==> src/rtl/fetch_prefetch_queue_pkg.sv <==
// Shared hart fetch definitions: default widths, fetch entry
// and memory-controller request/response records.
package fetch_prefetch_queue_pkg;

   localparam int HART_DATA_WIDTH    = 32;
   localparam int HART_ADDRESS_WIDTH = 32;
   localparam int INSTRUCTION_BYTES  = 4;

   typedef struct packed {
      logic [HART_DATA_WIDTH-1:0]    instruction;
      logic [HART_ADDRESS_WIDTH-1:0] address;
      logic                          error;
   } fetch_entry_t;

   typedef struct packed {
      logic                          valid;
      logic [HART_ADDRESS_WIDTH-1:0] address;
      logic                          write;
      logic [HART_DATA_WIDTH-1:0]    write_data;
   } mc_request_t;

   typedef struct packed {
      logic                       valid;
      logic [HART_DATA_WIDTH-1:0] read_data;
      logic                       error;
   } mc_response_t;

   function automatic int ptr_width(input int depth);
      return (depth > 1) ? $clog2(depth) : 1;
   endfunction

endpackage

==> src/rtl/fetch_fifo.sv <==
// Generic synchronous FIFO with power-of-two pointer wrap;
// used for the instruction buffer and the in-flight PC tags.
module fetch_fifo
   import fetch_prefetch_queue_pkg::*;
#(
   parameter int DEPTH = 4,
   parameter int WIDTH = 32
) (
   input  logic                   clock,
   input  logic                   clear,
   input  logic                   flush_i,
   input  logic                   push_i,
   input  logic [WIDTH-1:0]       push_data_i,
   input  logic                   pop_i,
   output logic [WIDTH-1:0]       head_o,
   output logic                   full_o,
   output logic                   empty_o,
   output logic [$clog2(DEPTH):0] count_o
);

   localparam int PW = ptr_width(DEPTH);
   localparam int CW = $clog2(DEPTH) + 1;
   localparam logic [PW-1:0] MASK = PW'(DEPTH - 1);

   logic [WIDTH-1:0] mem_q [DEPTH];
   logic [PW-1:0]    rd_q, rd_d;
   logic [PW-1:0]    wr_q, wr_d;
   logic [CW-1:0]    count_q, count_d;
   logic             do_push, do_pop;

   assign full_o  = (count_q == CW'(DEPTH));
   assign empty_o = (count_q == '0);
   assign count_o = count_q;
   assign head_o  = mem_q[rd_q];

   assign do_pop  = pop_i & ~empty_o;
   assign do_push = push_i & (~full_o | do_pop);

   always_comb begin
      rd_d    = rd_q;
      wr_d    = wr_q;
      count_d = count_q;
      if (flush_i) begin
         rd_d    = '0;
         wr_d    = '0;
         count_d = '0;
      end else begin
         if (do_pop)
            rd_d = (rd_q + PW'(1)) & MASK;
         if (do_push)
            wr_d = (wr_q + PW'(1)) & MASK;
         if (do_push & ~do_pop)
            count_d = count_q + CW'(1);
         else if (do_pop & ~do_push)
            count_d = count_q - CW'(1);
      end
   end

   always_ff @(posedge clock) begin
      if (clear) begin
         rd_q    <= '0;
         wr_q    <= '0;
         count_q <= '0;
      end else begin
         rd_q    <= rd_d;
         wr_q    <= wr_d;
         count_q <= count_d;
      end
   end

   always_ff @(posedge clock) begin
      if (do_push & ~flush_i)
         mem_q[wr_q] <= push_data_i;
   end

endmodule

==> src/rtl/fetch_prefetch_queue.sv <==
// Pipelined hart fetch: sequential prefetch with credit-based
// buffering, redirect flush and fault halt.
module fetch_prefetch_queue
   import fetch_prefetch_queue_pkg::*;
#(
   parameter int DATA_WIDTH      = HART_DATA_WIDTH,
   parameter int ADDRESS_WIDTH   = HART_ADDRESS_WIDTH,
   parameter int DEPTH           = 4,
   parameter int MAX_OUTSTANDING = 2,
   parameter logic [ADDRESS_WIDTH-1:0] RESET_PC = '0
) (
   input  logic                     clock,
   input  logic                     clear,
   input  logic                     should_fetch,
   input  logic                     redirect_valid,
   input  logic [ADDRESS_WIDTH-1:0] redirect_address,
   output logic                     hart_to_memory_controller_valid,
   input  logic                     hart_to_memory_controller_ready,
   output logic [ADDRESS_WIDTH-1:0] hart_to_memory_controller_address,
   output logic                     hart_to_memory_controller_write,
   output logic [DATA_WIDTH-1:0]    hart_to_memory_controller_write_data,
   input  logic                     memory_controller_to_hart_valid,
   input  logic [DATA_WIDTH-1:0]    memory_controller_to_hart_read_data,
   input  logic                     memory_controller_to_hart_error,
   output logic                     memory_controller_to_hart_ready,
   output logic                     instruction_valid,
   input  logic                     instruction_ready,
   output logic [DATA_WIDTH-1:0]    instruction,
   output logic [ADDRESS_WIDTH-1:0] instruction_address,
   output logic                     instruction_error,
   output logic                     faulted
);

   localparam int TAG_DEPTH = 1 << $clog2(MAX_OUTSTANDING);
   localparam int EW = DATA_WIDTH + ADDRESS_WIDTH + 1;
   localparam int CW = $clog2(DEPTH) + 1;
   localparam int IW = $clog2(TAG_DEPTH) + 1;
   localparam int SW = ((CW > IW) ? CW : IW) + 1;

   logic [ADDRESS_WIDTH-1:0] pc_q, pc_d;
   logic [IW-1:0]            discard_q, discard_d;
   logic                     faulted_q, faulted_d;

   logic [IW-1:0]            in_flight, in_flight_next;
   logic [CW-1:0]            fifo_count;
   logic                     fifo_full, fifo_empty;
   logic                     tag_full, tag_empty;
   logic [ADDRESS_WIDTH-1:0] resp_pc;
   logic [EW-1:0]            head;
   logic [SW-1:0]            occupancy;
   logic                     issue_ok, fire, resp, accept, pop;

   // Buffer space is reserved at issue, so a response can always be stored.
   assign occupancy = SW'(fifo_count) + SW'(in_flight);
   assign issue_ok  = should_fetch & ~faulted_q & ~redirect_valid
                    & ~tag_full & ~fifo_full
                    & (SW'(in_flight) < SW'(MAX_OUTSTANDING))
                    & (occupancy < SW'(DEPTH));
   assign fire   = issue_ok & hart_to_memory_controller_ready;
   assign resp   = memory_controller_to_hart_valid & ~tag_empty;
   assign accept = resp & ~redirect_valid & (discard_q == '0);
   assign pop    = instruction_valid & instruction_ready & ~redirect_valid;

   assign in_flight_next = in_flight + IW'(fire) - IW'(resp);

   fetch_fifo #(
      .DEPTH(TAG_DEPTH),
      .WIDTH(ADDRESS_WIDTH)
   ) u_tags (
      .clock      (clock),
      .clear      (clear),
      .flush_i    (1'b0),
      .push_i     (fire),
      .push_data_i(pc_q),
      .pop_i      (resp),
      .head_o     (resp_pc),
      .full_o     (tag_full),
      .empty_o    (tag_empty),
      .count_o    (in_flight)
   );

   fetch_fifo #(
      .DEPTH(DEPTH),
      .WIDTH(EW)
   ) u_buffer (
      .clock      (clock),
      .clear      (clear),
      .flush_i    (redirect_valid),
      .push_i     (accept),
      .push_data_i({memory_controller_to_hart_read_data, resp_pc,
                    memory_controller_to_hart_error}),
      .pop_i      (pop),
      .head_o     (head),
      .full_o     (fifo_full),
      .empty_o    (fifo_empty),
      .count_o    (fifo_count)
   );

   always_comb begin
      pc_d      = pc_q;
      discard_d = discard_q;
      faulted_d = faulted_q;
      if (redirect_valid) begin
         pc_d      = redirect_address & ~ADDRESS_WIDTH'(INSTRUCTION_BYTES - 1);
         faulted_d = 1'b0;
         discard_d = in_flight_next;
      end else begin
         if (fire)
            pc_d = pc_q + ADDRESS_WIDTH'(INSTRUCTION_BYTES);
         // Everything still outstanding after a fault is younger: drop it.
         if (accept & memory_controller_to_hart_error) begin
            faulted_d = 1'b1;
            discard_d = in_flight_next;
         end else if (resp & (discard_q != '0)) begin
            discard_d = discard_q - IW'(1);
         end
      end
   end

   always_ff @(posedge clock) begin
      if (clear) begin
         pc_q      <= RESET_PC;
         discard_q <= '0;
         faulted_q <= 1'b0;
      end else begin
         pc_q      <= pc_d;
         discard_q <= discard_d;
         faulted_q <= faulted_d;
      end
   end

   assign hart_to_memory_controller_valid      = issue_ok;
   assign hart_to_memory_controller_address    = issue_ok ? pc_q : '0;
   assign hart_to_memory_controller_write      = 1'b0;
   assign hart_to_memory_controller_write_data = '0;
   assign memory_controller_to_hart_ready      = 1'b1;

   assign instruction_valid   = ~fifo_empty;
   assign instruction         = instruction_valid ? head[EW-1 -: DATA_WIDTH] : '0;
   assign instruction_address = instruction_valid ? head[ADDRESS_WIDTH:1] : '0;
   assign instruction_error   = instruction_valid & head[0];
   assign faulted             = faulted_q;

endmodule

==> config.mk <==
export PLATFORM = ihp-sg13g2
export DESIGN_NAME = fetch_prefetch_queue
export DESIGN_NICKNAME = d
export VERILOG_FILES = /design/src/rtl/fetch_prefetch_queue_pkg.sv /design/src/rtl/fetch_fifo.sv /design/src/rtl/fetch_prefetch_queue.sv
export SDC_FILE = /design/constraint.sdc
export NUM_CORES = 1
export LEC_CHECK = 0
export CAP_MARGIN = 25
export CORE_MARGIN = 24
export CORE_UTILIZATION = 40
export DETAILED_ROUTE_END_ITERATION = 10
export DONT_BUFFER_PORTS = 1
export PLACE_DENSITY_LB_ADDON = 0.2
export SLEW_MARGIN = 30
export SYNTH_ARGS = -nofsm -noshare
export SYNTH_HDL_FRONTEND = slang
export SYNTH_SLANG_ARGS = --single-unit
export TNS_END_PERCENT = 20
==> constraint.sdc <==
create_clock -name clock -period 1.3 [get_ports clock]
set_input_delay 0.065 -clock clock [delete_from_list [all_inputs] [get_ports clock]]
set_output_delay 0.065 -clock clock [all_outputs]
set_load 0.02 [all_outputs]
==> ihp-sg13g2_excerpts/config.mk <==
# Excerpt of ihp-sg13g2/config.mk
# The design's config.mk overrides what is set with ?=.
export DONT_USE_CELLS += \
sg13g2_lgcp_1 \
sg13g2_sighold \
sg13g2_slgcp_1 \
sg13g2_dfrbp_2
export MIN_ROUTING_LAYER    ?= Metal2
export MAX_ROUTING_LAYER    ?= Metal5
==> ihp-sg13g2_excerpts/tech.lef <==
# Excerpt of ihp-sg13g2/lef/sg13g2_tech.lef
LAYER Metal1
  TYPE ROUTING ;
  DIRECTION HORIZONTAL ;
  PITCH 0.42 ;
  WIDTH 0.16 ;
END Metal1
LAYER Metal2
  TYPE ROUTING ;
  DIRECTION VERTICAL ;
  PITCH 0.48 ;
  WIDTH 0.20 ;
END Metal2
LAYER Metal3
  TYPE ROUTING ;
  DIRECTION HORIZONTAL ;
  PITCH 0.42 ;
  WIDTH 0.20 ;
END Metal3
LAYER Metal4
  TYPE ROUTING ;
  DIRECTION VERTICAL ;
  PITCH 0.48 ;
  WIDTH 0.20 ;
END Metal4
LAYER Metal5
  TYPE ROUTING ;
  DIRECTION HORIZONTAL ;
  PITCH 0.42 ;
  WIDTH 0.20 ;
END Metal5
# Excerpt of ihp-sg13g2/lef/sg13g2_stdcell.lef
SITE CoreSite
  CLASS CORE ;
  SIZE 0.48 BY 3.78 ;
END CoreSite
==> ihp-sg13g2_excerpts/setRC.tcl <==
# Excerpt of ihp-sg13g2/setRC.tcl
# kohm/um and pF/um, for estimates until the routed wires are extracted.
set_layer_rc -layer Metal2 -resistance 2.53519E-03 -capacitance 1.69121E-04
set_layer_rc -layer Metal3 -resistance 1.54329E-03 -capacitance 1.82832E-04
set_layer_rc -layer Metal4 -resistance 6.31424E-04 -capacitance 1.66454E-04
set_layer_rc -layer Metal5 -resistance 6.84051E-04 -capacitance 8.57431E-05
set_wire_rc -signal -resistance 2.07259E-03 -capacitance 1.73072E-04
set_wire_rc -clock -resistance 2.48603E-03 -capacitance 1.44812E-04
==> ihp-sg13g2_excerpts/cells.lib <==
/* Parts of the Liberty data used for synthesis and timing (excerpt, values as in the source).
   Cells: for some kinds of gate, the type with the most instances after synthesis of run 1. It also
   covers part of the worst setup path after layout of run 1. Delay tables are given for some arcs
   of that path, cut to the rows and columns near its slews and loads. Of an arc's conditions, only
   those that set its delay on the path are kept. Further tables are examples, with their first few
   index points only. Other cells, attributes and tables are omitted. */
/* ihp-sg13g2/lib/sg13g2_stdcell_typ_1p20V_25C.lib */
library (sg13g2_stdcell_typ_1p20V_25C) {
  delay_model : table_lookup;
  capacitive_load_unit (1,pf);
  leakage_power_unit : "1pW";
  time_unit : "1ns";
  voltage_unit : "1V";
  nom_temperature : 25;
  nom_voltage : 1.2;
  operating_conditions (sg13g2_stdcell_typ_1p20V_25C) {
    process : 1;
    temperature : 25;
    voltage : 1.2;
  }
  power_lut_template (POWER_7x7ds1) {
    variable_1 : input_transition_time;
    variable_2 : total_output_net_capacitance;
  }
  lu_table_template (TIMING_DELAY_7x7ds1) {
    variable_1 : input_net_transition;
    variable_2 : total_output_net_capacitance;
  }
  power_lut_template (passive_POWER_7x1ds1) {
    variable_1 : input_transition_time;
  }
  cell (sg13g2_buf_2) {
    area : 9.072;
    pin (X) {
      direction : "output";
      function : "A";
      timing () {
        related_pin : "A";
        timing_sense : positive_unate;
        timing_type : combinational;
        cell_fall (TIMING_DELAY_7x7ds1) {
          index_1 ("0.0186, 0.0966, 0.174");
          index_2 ("0.001, 0.0468");
          values ( \
            "0.0610477, 0.122568", \
            "0.0973287, 0.160149", \
            "0.121182, 0.185907" \
          );
        }
      }
    }
    pin (A) {
      direction : "input";
      capacitance : 0.00261926;
      rise_capacitance : 0.002663;
      fall_capacitance : 0.00257552;
    }
  }
  cell (sg13g2_dfrbpq_1) {
    area : 48.9888;
    cell_leakage_power : 510.516;
    pin (Q) {
      direction : "output";
      function : "IQ";
    }
    pin (CLK) {
      direction : "input";
      capacitance : 0.00276968;
      rise_capacitance : 0.00296935;
      fall_capacitance : 0.00253673;
      internal_power () {
        rise_power (passive_POWER_7x1ds1) {
          index_1 ("0.0186, 0.0966");
          values ( \
            "0.0110468, 0.0106605" \
          );
        }
      }
    }
    pin (D) {
      direction : "input";
      capacitance : 0.00141962;
      rise_capacitance : 0.00140953;
      fall_capacitance : 0.00142972;
    }
    pin (RESET_B) {
      direction : "input";
      capacitance : 0.00508666;
      rise_capacitance : 0.00509659;
      fall_capacitance : 0.00507838;
    }
    ff (IQ,IQN) {
      clear : "RESET_B'";
      clocked_on : "CLK";
      next_state : "D";
    }
  }
  cell (sg13g2_mux2_1) {
    area : 18.144;
    cell_leakage_power : 246.339;
    pin (X) {
      direction : "output";
      function : "(!S*A0)+(S*A1)";
      timing () {
        related_pin : "S";
        timing_sense : negative_unate;
        timing_type : combinational;
        when : "(A0 * !A1)";
        cell_fall (TIMING_DELAY_7x7ds1) {
          index_1 ("0.0186, 0.0966, 0.174");
          index_2 ("0.001, 0.0234, 0.039");
          values ( \
            "0.138607, 0.204684, 0.240811", \
            "0.171992, 0.237997, 0.274246", \
            "0.193266, 0.259153, 0.295551" \
          );
        }
      }
      internal_power () {
        related_pin : "S";
        rise_power (POWER_7x7ds1) {
          index_1 ("0.0186, 0.0966");
          index_2 ("0.001, 0.0234");
          values ( \
            "0.00907677, 0.00945737", \
            "0.00898543, 0.00934673" \
          );
        }
      }
    }
    pin (A0) {
      direction : "input";
      capacitance : 0.00278055;
      rise_capacitance : 0.00282301;
      fall_capacitance : 0.00273808;
    }
    pin (A1) {
      direction : "input";
      capacitance : 0.00288461;
      rise_capacitance : 0.0029269;
      fall_capacitance : 0.00284232;
    }
    pin (S) {
      direction : "input";
      capacitance : 0.00505031;
      rise_capacitance : 0.00509659;
      fall_capacitance : 0.00500403;
    }
  }
  cell (sg13g2_nand2_1) {
    area : 7.2576;
    cell_leakage_power : 81.2456;
    pin (Y) {
      direction : "output";
      function : "!(A*B)";
    }
    pin (A) {
      direction : "input";
      capacitance : 0.00288593;
      rise_capacitance : 0.00292764;
      fall_capacitance : 0.00284422;
    }
    pin (B) {
      direction : "input";
      capacitance : 0.00297812;
      rise_capacitance : 0.00309603;
      fall_capacitance : 0.0028602;
    }
  }
  cell (sg13g2_nand4_1) {
    area : 10.8864;
    pin (Y) {
      direction : "output";
      function : "!(A*B*C*D)";
      timing () {
        related_pin : "C";
        timing_sense : negative_unate;
        timing_type : combinational;
        cell_fall (TIMING_DELAY_7x7ds1) {
          index_1 ("0.0186, 0.0966");
          index_2 ("0.001, 0.0234, 0.039");
          values ( \
            "0.0791897, 0.257114, 0.379621", \
            "0.10484, 0.287102, 0.410026" \
          );
        }
      }
    }
    pin (A) {
      direction : "input";
      capacitance : 0.00287103;
      rise_capacitance : 0.00290247;
      fall_capacitance : 0.00283958;
    }
    pin (B) {
      direction : "input";
      capacitance : 0.00301034;
      rise_capacitance : 0.00310698;
      fall_capacitance : 0.00291369;
    }
    pin (C) {
      direction : "input";
      capacitance : 0.00302907;
      rise_capacitance : 0.00313842;
      fall_capacitance : 0.00291972;
    }
    pin (D) {
      direction : "input";
      capacitance : 0.00299934;
      rise_capacitance : 0.00312127;
      fall_capacitance : 0.00287742;
    }
  }
  cell (sg13g2_nor2_2) {
    area : 10.8864;
    pin (Y) {
      direction : "output";
      function : "!(A+B)";
      timing () {
        related_pin : "B";
        timing_sense : negative_unate;
        timing_type : combinational;
        cell_rise (TIMING_DELAY_7x7ds1) {
          index_1 ("0.0186, 0.0966");
          index_2 ("0.001, 0.0234, 0.039");
          values ( \
            "0.0310609, 0.0993172, 0.144975", \
            "0.0515849, 0.133242, 0.179925" \
          );
        }
      }
    }
    pin (A) {
      direction : "input";
      capacitance : 0.00580332;
      rise_capacitance : 0.0057576;
      fall_capacitance : 0.00584904;
    }
    pin (B) {
      direction : "input";
      capacitance : 0.00560432;
      rise_capacitance : 0.00575112;
      fall_capacitance : 0.00545751;
    }
  }
  cell (sg13g2_o21ai_1) {
    area : 9.072;
    cell_leakage_power : 126.64;
    pin (Y) {
      direction : "output";
      function : "!((A1+A2)*B1)";
    }
    pin (A1) {
      direction : "input";
      capacitance : 0.00337155;
      rise_capacitance : 0.00346418;
      fall_capacitance : 0.00327892;
    }
    pin (A2) {
      direction : "input";
      capacitance : 0.0033406;
      rise_capacitance : 0.00352754;
      fall_capacitance : 0.00315366;
    }
    pin (B1) {
      direction : "input";
      capacitance : 0.00320963;
      rise_capacitance : 0.00329962;
      fall_capacitance : 0.00311964;
    }
  }
}
## Yosys cells after proc, flatten, opt, wreduce, memory -nomap -nowiden

Memory sizes are Yosys's and may differ from the RTL's. A register that Yosys moved wholly into a read port is not among the register bits.
Cells that the tools add are included.

| storage, ports and cells | value |
|---|---|
| register bits | 46 |
| bits in writable memories | 324 |
| input bits | 72 |
| output and inout port bits | 134 |
| word-level logic and storage cells | 94 |
| memories kept | 2 |

| cells by class | value |
|---|---|
| $add $sub $neg | 13 |
| order comparisons | 2 |
| eq/ne operators | 2 |
| multiplexer cells | 20 |
| bitwise operators | 36 |
| reductions and logical operators | 9 |

Memory list:

| memory | depth | bits a word | read ports | clocked after memory_dff | wr ports | RTL line | text |
|---|---|---|---|---|---|---|---|
| u_buffer.mem_q | 4 | 65 | 1 | 1 | 1 | fetch_fifo.sv:25 | `logic [WIDTH-1:0] mem_q [DEPTH];` |
| u_tags.mem_q | 2 | 32 | 1 | 1 | 1 | fetch_fifo.sv:25 |  |

Operator list:

| kind | count |
|---|---|
| 2-to-1 mux 32 bit | 5 |
| adder 32 x 3 -> 32 bit, second input constant | 1 |
| AND 1 bit | 24 |
| 2-to-1 mux 2 bit | 7 |
| NOT 1 bit | 10 |
| nonzero test 2 bit | 4 |
| adder 2 x 1 -> 2 bit, second input constant | 3 |
| 2-to-1 mux 1 bit | 6 |
| 2-to-1 mux 3 bit | 2 |
| adder 3 x 2 -> 4 bit | 1 |
| zero test 2 bit | 2 |
| less-than comparator 4 x 3 -> 1 bit, second input constant | 1 |
| subtractor 2 x 1 -> 2 bit, second input constant | 2 |
| adder 3 x 1 -> 3 bit, second input constant | 1 |
| equality test 3 bit, second input constant | 1 |
| zero test 3 bit | 1 |
| nonzero test 3 bit | 1 |
| subtractor 3 x 1 -> 3 bit, second input constant | 1 |
| adder 1 bit, second input constant | 2 |
| adder 2 x 1 -> 2 bit | 1 |
| equality test 2 bit, second input constant | 1 |
| less-than comparator 2 bit, second input constant | 1 |
| OR 1 bit | 2 |
| OR reduction 2 bit | 1 |
| subtractor 2 x 1 -> 2 bit | 1 |

## Logic depth before layout (Yosys ltp)

Gate-level depths: netlist of run 1.

| logic depth | value |
|---|---|
| depth in word-level cells | 13 |
| mapped depth | 10 |
| mapped depth without buffers | 5 |

## Cells and area by module

From an unflattened synthesis of run 1, not the netlist that was laid out.

| second synthesis, totals | value |
|---|---|
| cell total of the unflattened synthesis | 1347 |
| area, all modules | 33317.2 um^2 |

Modules (own cells, without submodules):

| module | instances | cells an instance | area each (um^2) | seq. area each (um^2) |
|---|---|---|---|---|
| fetch_fifo (u_buffer) | 1 | 695 | 22226.4 | 13178.0 |
| fetch_prefetch_queue | 1 | 449 | 5558.7 | 1616.6 |
| fetch_fifo (u_tags) | 1 | 203 | 5532.1 | 3380.2 |

## Least setup slack after synthesis of run 1

OpenSTA, ideal clock, no wires.

| timing | value |
|---|---|
| kind | flip-flop to flip-flop |
| from | reg pc_q[9] |
| to | reg pc_q[29] |
| setup time | 126 ps |
| arrival time | 1149 ps |
| data required time | 1174 ps |
| setup slack | 24 ps |
| stages on the path, launching flop included | 8 |
| path buffers | 2 |
| period minus slack after synthesis | 1276 ps |
| cell sequence | dfrbpq_1 -> buf_16 -> nand3_1 -> or4_1 -> buf_2 -> nor4_1 -> mux2_1 -> a21oi_1 |

| on the way | value |
|---|---|
| longest elaborated chain between the ends | 3 |

Ends and longest elaborated chain:

| element | RTL line | text |
|---|---|---|
| start, declared | fetch_prefetch_queue.sv:40 | `logic [ADDRESS_WIDTH-1:0] pc_q, pc_d;` |
| start signal, assigned | fetch_prefetch_queue.sv:126 | `pc_q <= pc_d;` |
| adder 32 x 3 -> 32 bit | fetch_prefetch_queue.sv:109 | `pc_d = pc_q + ADDRESS_WIDTH'(INSTRUCTION_BYTES);` |
| 2-to-1 mux 32 bit | fetch_prefetch_queue.sv:108 | `if (fire)` |
| 2-to-1 mux 32 bit | fetch_prefetch_queue.sv:103 | `if (redirect_valid) begin` |

No other way between the ends. The select of a mux whose other input is x is not followed.
A chain may end at the register's enable or synchronous reset.

## Worst setup path in the final report of run 1

| timing | value |
|---|---|
| from | reg u_tags.count_q[1], in the netlist u_tags.count_o[1] |
| to | mem u_tags.mem_q[0][28] |

| on the way | value |
|---|---|
| longest elaborated chain between the ends | 10 |
| elaborated cells on any way between the ends | 18 |
| classes of those cells | add/sub (1); order compare (2); eq/ne (1); mux (2); bitwise (11); reduce/logical (1) |

Ends and longest elaborated chain:

| element | RTL line | text |
|---|---|---|
| start, declared | fetch_fifo.sv:28 | `logic [CW-1:0] count_q, count_d;` |
| start signal, assigned | fetch_fifo.sv:67 | `count_q <= count_d;` |
| branches (longest 7 deep; another with adder 3 x 2 -> 4 bit) | -- |  |
| AND 1 bit * | fetch_fifo.sv:37 | `assign do_push = push_i & (~full_o \| do_pop);` |
| 2-to-1 mux 1 bit * | fetch_fifo.sv:72 | `if (do_push & ~flush_i)` |
| 2-to-1 mux 1 bit (implied by the code) * | fetch_fifo.sv:73 | `mem_q[wr_q] <= push_data_i;` |
| end, declared | fetch_fifo.sv:25 |  |

Every way passes the cells marked *.

## The excerpt's cells in the synthesized netlist of run 1

Cells by type:

| cell type | count | area of all instances (um^2) |
|---|---|---|
| dfrbpq_1 | 359 | 17587.0 |
| mux2_1 | 192 | 3483.6 |
| o21ai_1 | 121 | 1097.7 |
| nand2_1 | 113 | 820.1 |
| buf_2 | 51 | 462.7 |
| nand4_1 | 11 | 119.8 |
| nor2_2 | 2 | 21.8 |
| other types (30) | 621 | 7714.2 |
| total | 1470 | 31306.8 |

## Slew, load and delay along the final worst setup path of run 1

Loads are pin plus wire capacitance. Wire resistance can move a delay away from a plain table lookup.

| start of the path | value |
|---|---|
| kind | flip-flop to flip-flop |
| launch clock arrival | 0.2778 ns |

Arcs:

| cell type | timing arc | edges | input wire delay (ns) | input transition (ns) | load (pF) | cell delay (ns) |
|---|---|---|---|---|---|---|
| dfrbpq_2 | CLK->Q | rise->fall | 0.0000 | 0.0262 | 0.0110 | 0.1840 |
| buf_1 | A->X | fall->fall | 0.0001 | 0.0304 | 0.0066 | 0.0715 |
| nor3_2 | C->Y | fall->rise | 0.0001 | 0.0300 | 0.0077 | 0.0802 |
| buf_2 | A->X | rise->rise | 0.0001 | 0.0844 | 0.0081 | 0.0986 |
| nand4_1 | C->Y | rise->fall | 0.0001 | 0.0305 | 0.0066 | 0.1280 |
| buf_2 | A->X | fall->fall | 0.0001 | 0.1206 | 0.0187 | 0.1291 |
| buf_1 | A->X | fall->fall | 0.0002 | 0.0430 | 0.0063 | 0.0760 |
| nor2_2 | B->Y | fall->rise | 0.0001 | 0.0293 | 0.0144 | 0.0758 |
| buf_8 | A->X | rise->rise | 0.0001 | 0.0770 | 0.0562 | 0.1054 |
| buf_1 | A->X | rise->rise | 0.0010 | 0.0418 | 0.0130 | 0.0948 |
| mux2_1 | S->X | rise->fall | 0.0001 | 0.0613 | 0.0024 | 0.1611 |

| at the end point | value |
|---|---|
| arrival time | 1.4842 ns |
| data required time | 1.4597 ns |
| setup slack | -0.0245 ns |

==> results of run 1 <==
[stage by stage]
| stage | cell area, um2 | power [mW] | instances | utilization, % |
|---|---|---|---|---|
| after floorplan | 34200 | 18.3 | 1865 | - |
| final | 39800 | 28.7 | 2081 | 51.6 |
| after global placement | 34800 | 18.8 | 1908 | 45.1 |
| after detailed placement | 34800 | 18.8 | 1908 | 45.1 |
| after CTS | 38900 | 28.8 | 2045 | 50.5 |
| after global routing | 39800 | 29.5 | 2081 | 51.6 |
[worst paths after layout]
| check | from | end | slack [ns] | depth (start not counted) |
|---|---|---|---|---|
| setup reg to reg | u_tags.count_o[1]$_SDFFE_PP0P_ | u_tags.mem_q[0][28]$_DFFE_PP_ | -0.02 | 10 |
| hold reg to reg | u_buffer.mem_q[3][4]$_DFFE_PP_ | u_buffer.mem_q[3][4]$_DFFE_PP_ | 0.28 | 2 |
| hold / removal | memory_controller_to_hart_error | discard_q[0]$_SDFFE_PP0P_ | 0.03 | 3 |
| setup / recovery | u_tags.count_o[1]$_SDFFE_PP0P_ | u_tags.mem_q[0][28]$_DFFE_PP_ | -0.02 | 10 |
[cells in the mapped netlist (8+ instances only)]
cell type	instances	share of area, %
nand2_1	113	2.6
buf_4	21	0.97
a22oi_1	17	0.59
nor4_1	10	0.35
nor2b_1	44	1.3
o21ai_1	121	3.5
xnor2_1	10	0.46
mux2_1	192	11
buf_8	8	0.60
nor2_1	61	1.4
nand4_1	11	0.38
dfrbpq_1	359	56
nor3_1	9	0.26
mux4_1	63	7.7
buf_1	96	2.2
inv_1	15	0.26
and2_1	100	2.9
a21oi_1	96	2.8
nand3_1	22	0.64
buf_2	51	1.5
[routing by layer]
layer	global-route usage (%)	routed length, um
Metal2	19.0	35200
Metal5	0	10
Metal3	11.8	26700
Metal4	0.103	1010
[cell usage in the layout, fill, tap and decap left out, types with 4 or more instances in the layout]
master and instances:
tielo 37, nand2b_1 5, a221oi_1 4, buf_1 129, and2_1 25, nor2_1 56, inv_1 16, xor2_1 4
nor4_2 10, a21oi_1 93, and4_1 5, or2_1 6, nor2b_1 44, buf_4 36, buf_8 44, buf_2 45
o21ai_1 121, dfrbpq_1 348, nand2_1 113, and2_2 75, dlygate4sd3_1 74, a22oi_1 17, nor3_1 7, mux4_1 63
nand4_1 11, buf_16 65, and3_1 4, dfrbpq_2 11, xnor2_1 10, mux2_1 192, nand3_1 22, nor2_2 7
tiehi 360
[power breakdown]
group	internal [mW]	switching, mW	total [mW]
clock	6.37	3.30	9.68
sequential	16.3	0.325	16.6
combinational	1.27	1.05	2.33
[flip-flops by register name, indices dropped and copies added (netlist names), named ones only]
signal            flops
u_buffer.mem_q      252
u_tags.mem_q         60
pc_q                 30
u_buffer.count_o      3
discard_q             2
u_buffer.rd_q         2
u_buffer.wr_q         2
u_tags.count_o        2
faulted               1
u_tags.rd_q           1
u_tags.wr_q           1
[area by class of cell]
class	count	area (um2)	share of cell area (%)
repair buffers	336	4480	11.2
tie cells	397	2880	7.24
multi-input cells	916	12200	30.5
flip-flops and latches	359	17600	44.2
clock inverters	1	5.44	0.0137
clock buffers	57	2590	6.50
inverters	15	81.6	0.205
[critical path: cells and delay by family (launching register included)]
family | cells | cell delay (ns)
and+or+nand+nor | 3 | 0.29
DFF | 1 | 0.18
buffers and inverters | 6 | 0.58
muxes | 1 | 0.16
[cell families after synthesis]
family,synth area share (%)
other,0.0464
flip-flops,56.2
buffers and inverters,5.83
AO/OA/AOI/OAI,7.18
XOR/XNOR,0.649
AND/OR/NAND/NOR,11.2
multiplexers,18.9
[timing repair]
item | CTS | global route
gates resized for setup | 92 | 114
hold endpoints to repair | 172 | 0
setup buffers | 5 | 26
setup endpoints to repair | 122 | 389
hold buffers | 74 | 0
pin swaps | 8 | 29
==> impl_metrics.ini, run 1 <==
[synth]
synth-seq-cells = 359
postSynthAreaPerCell_um2 = 21.3
synth_cells = 1470
synth_ff_type = dfrbpq_1
ys_types = 37
yosysWarnings = 1
yosysSeqAreaShare_pct = 56.2
synth_area_mm2 = 0.0313

[route]
drtIter0Drc = 626
antenna_left = 0
drtPass1Iterations = 5
via_per_inst = 5.72
drt-wirelength-per-cell_um = 30.2
routed_wl_mm = 62.9
vias = 11900
drc = 0

[run_status]
violations = setup timing
outcome = finished, violations left

[global_route]
grt_pass1_wl_mm = 93.6
globalRouteOverflowTotal = 0
grt.total_usage_pct = 7.54
antenna_found_initial = 0
first_global_vias = 12400
grt_max_degree = 32

[sta]
fmax_mhz = 755
period_minus_slack_ns = 1.32
rsz0062_at_grt = true
period_share_pct = 102
holdWs_ns = 0.0348
tns_ns = -0.153
drv_fanout = 0
finalSetupViolations = 13
tightest_slew_ns = 0.303
layout_setup_ws_ns = -0.0245
maxSlewViolCount = 0
hold_violations = 0
relSlewSlack_pct = 87.9
skew_ns = 0.00653

[worst_setup_path]
setup.worst_path.class = reg -> reg
critPathCaptureType = register
startpoint_type = register
crit_fanout = 7
critPathArrivalTime_ns = 1.48
cpMostUsedCell = buf_1
path_cells = buf_1 > nor3_2 > buf_2 > nand4_1 > buf_2 > buf_1 > nor2_2 > buf_8 > buf_1 > mux2_1
cp_slowest_cell = dfrbpq_2
critPathMaxStageDelay_ns = 0.18
required_ns = 1.46

[min_path]
hp-class = in -> reg

[clocking]
clock-sinks = 359
numCtsBuffers = 54
insertion_delay_ns = 0.28
clockBufferDepth = 3
cts.clk_slew.worst_paths_ns = 0.03
root_buffer = buf_16
cts_tree = done
htree_levels = 3

[placement]
gp_congestion = 0.533
io_buffers = 0
place_hpwl_mm = 47.1
post-place-ws_ns = -0.0213

[die]
design.core.area_mm2 = 0.0771
die_y_um = 328
nWellTaps = 0
die_w_um = 328
die-area_mm2 = 0.107
core.rowCount = 73
io_pins = 206
start_util_pct = 40.6

[power_and_ir_drop]
p_leak_nw = 2620
ir_drop_mv = 16.3
p_per_area_mw_per_mm2 = 720

[cells_and_area]
fin_nets = 2151
drive_gt1_share_pct = 14.6
antenna_cells = 0
area_growth_pct = 27.1
fillerInstances = 4173

[job]
max_cap_viol_count = 0
Note: power is estimated with default switching activity, not from simulation.
==> run 2, diff against run 1 <==
Settings changed: CORE_MARGIN 24 to not set.
==> impl_metrics.ini, run 2 (synthesis gave the netlist of run 1 again) <==
[power_and_ir_drop]
p_leak_nw = 2640
p_per_area_mw_per_mm2 = 727
ir_drop_mv = 13.6
power.total_mw = 28.6

[cells_and_area]
biggestRegsByFlops = u_buffer.mem_q (252), u_tags.mem_q (60), pc_q (30)
final_common_cell = tiehi
layout_common_cells = 360 x tiehi, 347 x dfrbpq_1, 192 x mux2_1
fillerInstances = 4171
area_growth_pct = 25.6
drive_gt1_share_pct = 12.7
top_register = u_buffer.mem_q
largest_reg_flops = 252
fin_nets = 2123
instances_no_fill = 2053
antenna_cells = 0

[die]
die_y_um = 315
start_util_pct = 40.6
design.core.area_mm2 = 0.0771
core.rowCount = 73
die-area_mm2 = 0.0991
nWellTaps = 0
die_w_um = 315
io_pins = 206

[route]
wl_metal3_mm = 27.2
wl_metal2_mm = 32.4
drt-wirelength-per-cell_um = 29.5
wl_metal4_um = 958
drtPass1Iterations = 4
vias = 11600
drc = 0
routed_wl_mm = 60.6
antenna_left = 0
drtIter0Drc = 475
via_per_inst = 5.66

[worst_setup_path]
critPathCaptureType = register
required_ns = 1.46
critPathArrivalTime_ns = 1.48
crit_fanout = 6
worst_r2r_endpoint = u_tags.wr_q$_SDFFE_PP0P_
r2r-start = u_buffer.count_o[1]$_SDFFE_PP0P_
setup.worst_path.class = reg -> reg
r2r_cells = 6
rrSetupSlack_ns = -0.02
startpoint_type = register

[clocking]
numCtsBuffers = 54
htree_levels = 3
root_buffer = buf_16
clockBufferDepth = 3
cts_tree = done
clock-sinks = 359
cts_hold_buffers = 50
insertion_delay_ns = 0.28
cts.clk_slew.worst_paths_ns = 0.03

[placement]
gp_congestion = 0.523
post-place-ws_ns = -0.138
dp_cells = 1911
place_hpwl_mm = 45.8
io_buffers = 0

[global_route]
globalRouteOverflowTotal = 0
antenna_found_initial = 0
grt_pass1_wl_mm = 90.7
grt_max_degree = 30
grt.total_usage_pct = 7.85
first_global_vias = 12400

[sta]
tightest_slew_ns = 0.313
finalSetupViolations = 6
maxSlewViolCount = 0
relSlewSlack_pct = 87.5
rsz0062_at_grt = true
holdWs_ns = -0.159
layout_setup_ws_ns = -0.0195
fmax_mhz = 758
skew_ns = 0.00714
drv_fanout = 0
hold_violations = 25
period_share_pct = 102
period_minus_slack_ns = 1.32

[min_path]
hp-class = in -> reg
whs_endpoint = pc_q[24]$_SDFFE_PP0P_
min_from = clear
holdPathStages = 1

[run_status]
outcome = finished, violations left
violations = hold timing, setup timing

[job]
max_cap_viol_count = 0
## run 2: routing by layer
layer   track usage, %  share of wire, %  up-vias
Metal1               -                 -     6239
Metal2            19.0                54     5250
Metal3            12.9                45      129
Metal4          0.0989               1.6        0
Metal5               0                 0        -
## run 2: how the worst max path moves through the flow
stage                                             to  slack (ns)                        startpoint
3_3_place_gp                   pc_q[31]$_SDFFE_PP0P_       -0.12              pc_q[4]$_SDFFE_PP0P_
5_1_grt                         pc_q[7]$_SDFFE_PP0P_       -0.09  u_buffer.count_o[2]$_SDFFE_PP0P_
6_report                    u_tags.wr_q$_SDFFE_PP0P_       -0.02  u_buffer.count_o[1]$_SDFFE_PP0P_
2_1_floorplan                  pc_q[29]$_SDFFE_PP0P_        0.02              pc_q[9]$_SDFFE_PP0P_
4_1_cts        hart_to_memory_controller_address[17]      -0.007    u_tags.count_o[1]$_SDFFE_PP0P_
3_5_place_dp                   pc_q[31]$_SDFFE_PP0P_       -0.14              pc_q[4]$_SDFFE_PP0P_
## run 2: layout make-up
cell class | count | area, um2 | area share (%)
Sequential cell | 359 | 17600 | 44.8
Clock buffer | 57 | 2590 | 6.57
Timing Repair Buffer | 308 | 4050 | 10.3
Multi-Input combinational cell | 916 | 12100 | 30.8
Inverter | 15 | 81.6 | 0.208
Tie cell | 397 | 2880 | 7.33
Clock inverter | 1 | 5.44 | 0.0138
## run 2: report_power, final
| group | total (mW) | internal [mW] | switching, mW |
|---|---|---|---|
| registers | 16.7 | 16.3 | 0.344 |
| logic | 2.28 | 1.25 | 1.02 |
| clock network | 9.66 | 6.37 | 3.29 |
## run 2: through the flow
| stage | hold WS (ns) | area [um2] | util [%] | setup TNS, ns |
|---|---|---|---|---|
| detailed placement | 0.135 | 34800 | 45.1 | -1.28 |
| global placement | 0.133 | 34800 | 45.1 | -0.189 |
| CTS | -0.195 | 38600 | 50.1 | -0.0405 |
| finish | -0.159 | 39300 | 51.0 | -0.0585 |
| global route | -0.201 | 39300 | 51.0 | -7.13 |
| floorplan | 0.168 | 34200 | - | 0 |
## run 2: what timing repair did
| item | in CTS | in global routing |
|---|---|---|
| setup buffers | 5 | 26 |
| hold endpoints to repair | 172 | 25 |
| pin swaps | 10 | 27 |
| setup endpoints to repair | 132 | 294 |
| gates resized for setup | 98 | 58 |
## run 2: critical path, cell delays in order, from the launching register on
cell	delay (ns)
dfrbpq_2	0.22
nand3_1	0.18
and4_2	0.21
buf_1	0.09
xnor2_1	0.10
nor2_1	0.05
dlygate4sd3_1	0.36
==> run 3, diff against run 2 <==
--- a/config.mk
+++ b/config.mk
@@ -8,2 +8,4 @@
 export CAP_MARGIN = 25
+export CELL_PAD_IN_SITES_DETAIL_PLACEMENT = 1
+export CELL_PAD_IN_SITES_GLOBAL_PLACEMENT = 2
 export CORE_UTILIZATION = 40
--- a/constraint.sdc
+++ b/constraint.sdc
@@ -3,2 +3,2 @@
 set_output_delay 0.065 -clock clock [all_outputs]
-set_load 0.02 [all_outputs]
+set_load 0.01 [all_outputs]
==> impl_metrics.ini, run 3 (synthesis gave the netlist of run 1 again) <==
[run_status]
outcome = finished, violations left
violations = hold timing, setup timing

[worst_setup_path]
worst_r2r_endpoint = pc_q[19]$_SDFFE_PP0P_
startpoint_type = register
critPathArrivalTime_ns = 1.53
cp-startpoint = pc_q[5]$_SDFFE_PP0P_
rrSetupSlack_ns = -0.07
required_ns = 1.46
r2r-start = pc_q[5]$_SDFFE_PP0P_
setup.worst_path.class = reg -> reg
critPathCaptureType = register
crit_end = pc_q[19]$_SDFFE_PP0P_
r2r_cells = 9
crit_fanout = 7

[sta]
layout_setup_ws_ns = -0.0713
drv_fanout = 0
maxSlewViolCount = 0
period_minus_slack_ns = 1.37
period_share_pct = 105
rsz0062_at_grt = true
tightest_slew_ns = 0.371
relSlewSlack_pct = 85.2
holdWs_ns = -0.159
fmax_mhz = 729
tns_ns = -0.215
finalSetupViolations = 5
hold_violations = 26
skew_ns = 0.00752

[placement]
io_buffers = 0
dp_cells = 1927
placed_area_mm2 = 0.0351
gp_congestion = 0.527
place_hpwl_mm = 48.0

[global_route]
grt_pass1_wl_mm = 96.1
grt_max_degree = 32
antenna_found_initial = 0
grt.total_usage_pct = 8.35
first_global_vias = 12900
globalRouteOverflowTotal = 0

[die]
io_pins = 206
die-area_mm2 = 0.0991
core.rowCount = 73
nWellTaps = 0
start_util_pct = 40.6
design.core.area_mm2 = 0.0771
die_y_um = 315
die_w_um = 315

[min_path]
hp-class = in -> reg

[route]
drtPass1Iterations = 5
drc = 0
drt-wirelength-per-cell_um = 30.7
routed_wl_mm = 63.5
vias = 11700
antenna_left = 0
drtIter0Drc = 466
via_per_inst = 5.66

[cells_and_area]
instances_no_fill = 2069
area_growth_pct = 25.9
biggestRegsByFlops = u_buffer.mem_q (252), u_tags.mem_q (60), pc_q (30)
largest_reg_flops = 252
antenna_cells = 0
top_register = u_buffer.mem_q
fin_nets = 2139
final_common_cell = tiehi
drive_gt1_share_pct = 13.8
fin_area_mm2 = 0.0394
layout_common_cells = 360 x tiehi, 352 x dfrbpq_1, 192 x mux2_1

[job]
max_cap_viol_count = 0

[clocking]
cts.clk_slew.worst_paths_ns = 0.03
clockBufferDepth = 3
htree_levels = 3
cts_hold_buffers = 48
root_buffer = buf_16
cts_tree = done
clock-sinks = 359
insertion_delay_ns = 0.28
numCtsBuffers = 54

[power_and_ir_drop]
ir_drop_mv = 19.1
power.total_mw = 28.7
p_per_area_mw_per_mm2 = 727
p_leak_nw = 2460
[run 3: cell types whose count changed in the layout (fill, tap and decap cells not counted), moves of 5 or more]
cell      before  now
buf_2         41   64
buf_1        135  118
buf_4         30   39
buf_8         42   51
nor2_1        54   61
nor2_2         9    2
buf_16        67   61
dfrbpq_1     347  352
dfrbpq_2      12    7
[run 3: layout make-up]
class / count / area [um2]
Clock buffer: 57 / 2590
Timing Repair Buffer: 324 / 4170
Tie cell: 397 / 2880
Fill cell: 4771 / 37700
Sequential cell: 359 / 17600
Clock inverter: 1 / 5.44
Inverter: 15 / 81.6
Multi-Input combinational cell: 916 / 12100
[run 3: worst min path at each step]
stage	startpoint	endpoint	slack, ns	cells past startpoint
after floorplan	redirect_address[13]	pc_q[13]$_SDFFE_PP0P_	0.17	2
after global placement	clear	pc_q[8]$_SDFFE_PP0P_	0.14	1
after detailed placement	clear	pc_q[6]$_SDFFE_PP0P_	0.14	1
after CTS	clear	pc_q[19]$_SDFFE_PP0P_	-0.19	1
after global routing	clear	pc_q[19]$_SDFFE_PP0P_	-0.19	1
final	clear	pc_q[5]$_SDFFE_PP0P_	-0.16	1
[run 3: through the flow]
step	utilization, %	setup WS (ns)
after CTS	50.1	-0.0180
after global placement	45.5	-0.000275
final	51.1	-0.0713
after floorplan	-	0.0244
after detailed placement	45.5	-0.0422
after global routing	51.1	-0.131
[run 3: what timing repair did]
item	in CTS	in global routing
pin swaps	8	35
gates resized for setup	39	111
hold endpoints to repair	172	26
setup endpoints to repair	131	368
setup buffers	4	30
[run 3: metal layers]
layer / up-vias / track usage, % / wire length, um
Metal5: - / 0 / 0
Metal4: 0 / 0.0602 / 717
Metal3: 80 / 13.6 / 28100
Metal2: 5383 / 20.3 / 34700
Metal1: 6252 / - / -
[run 3: critical path, stage by stage, from the launching register on]
cell      delay [ns]
dfrbpq_1        0.19
nand3_1         0.16
buf_2           0.13
nor4_2          0.18
buf_2           0.16
nand3_1         0.08
buf_2           0.11
buf_1           0.08
o21ai_1         0.10
a21oi_1         0.07
[run 3: where the power goes]
part | switching (mW) | internal, mW
logic | 0.986 | 1.28
registers | 0.346 | 16.3
clock network | 3.35 | 6.38
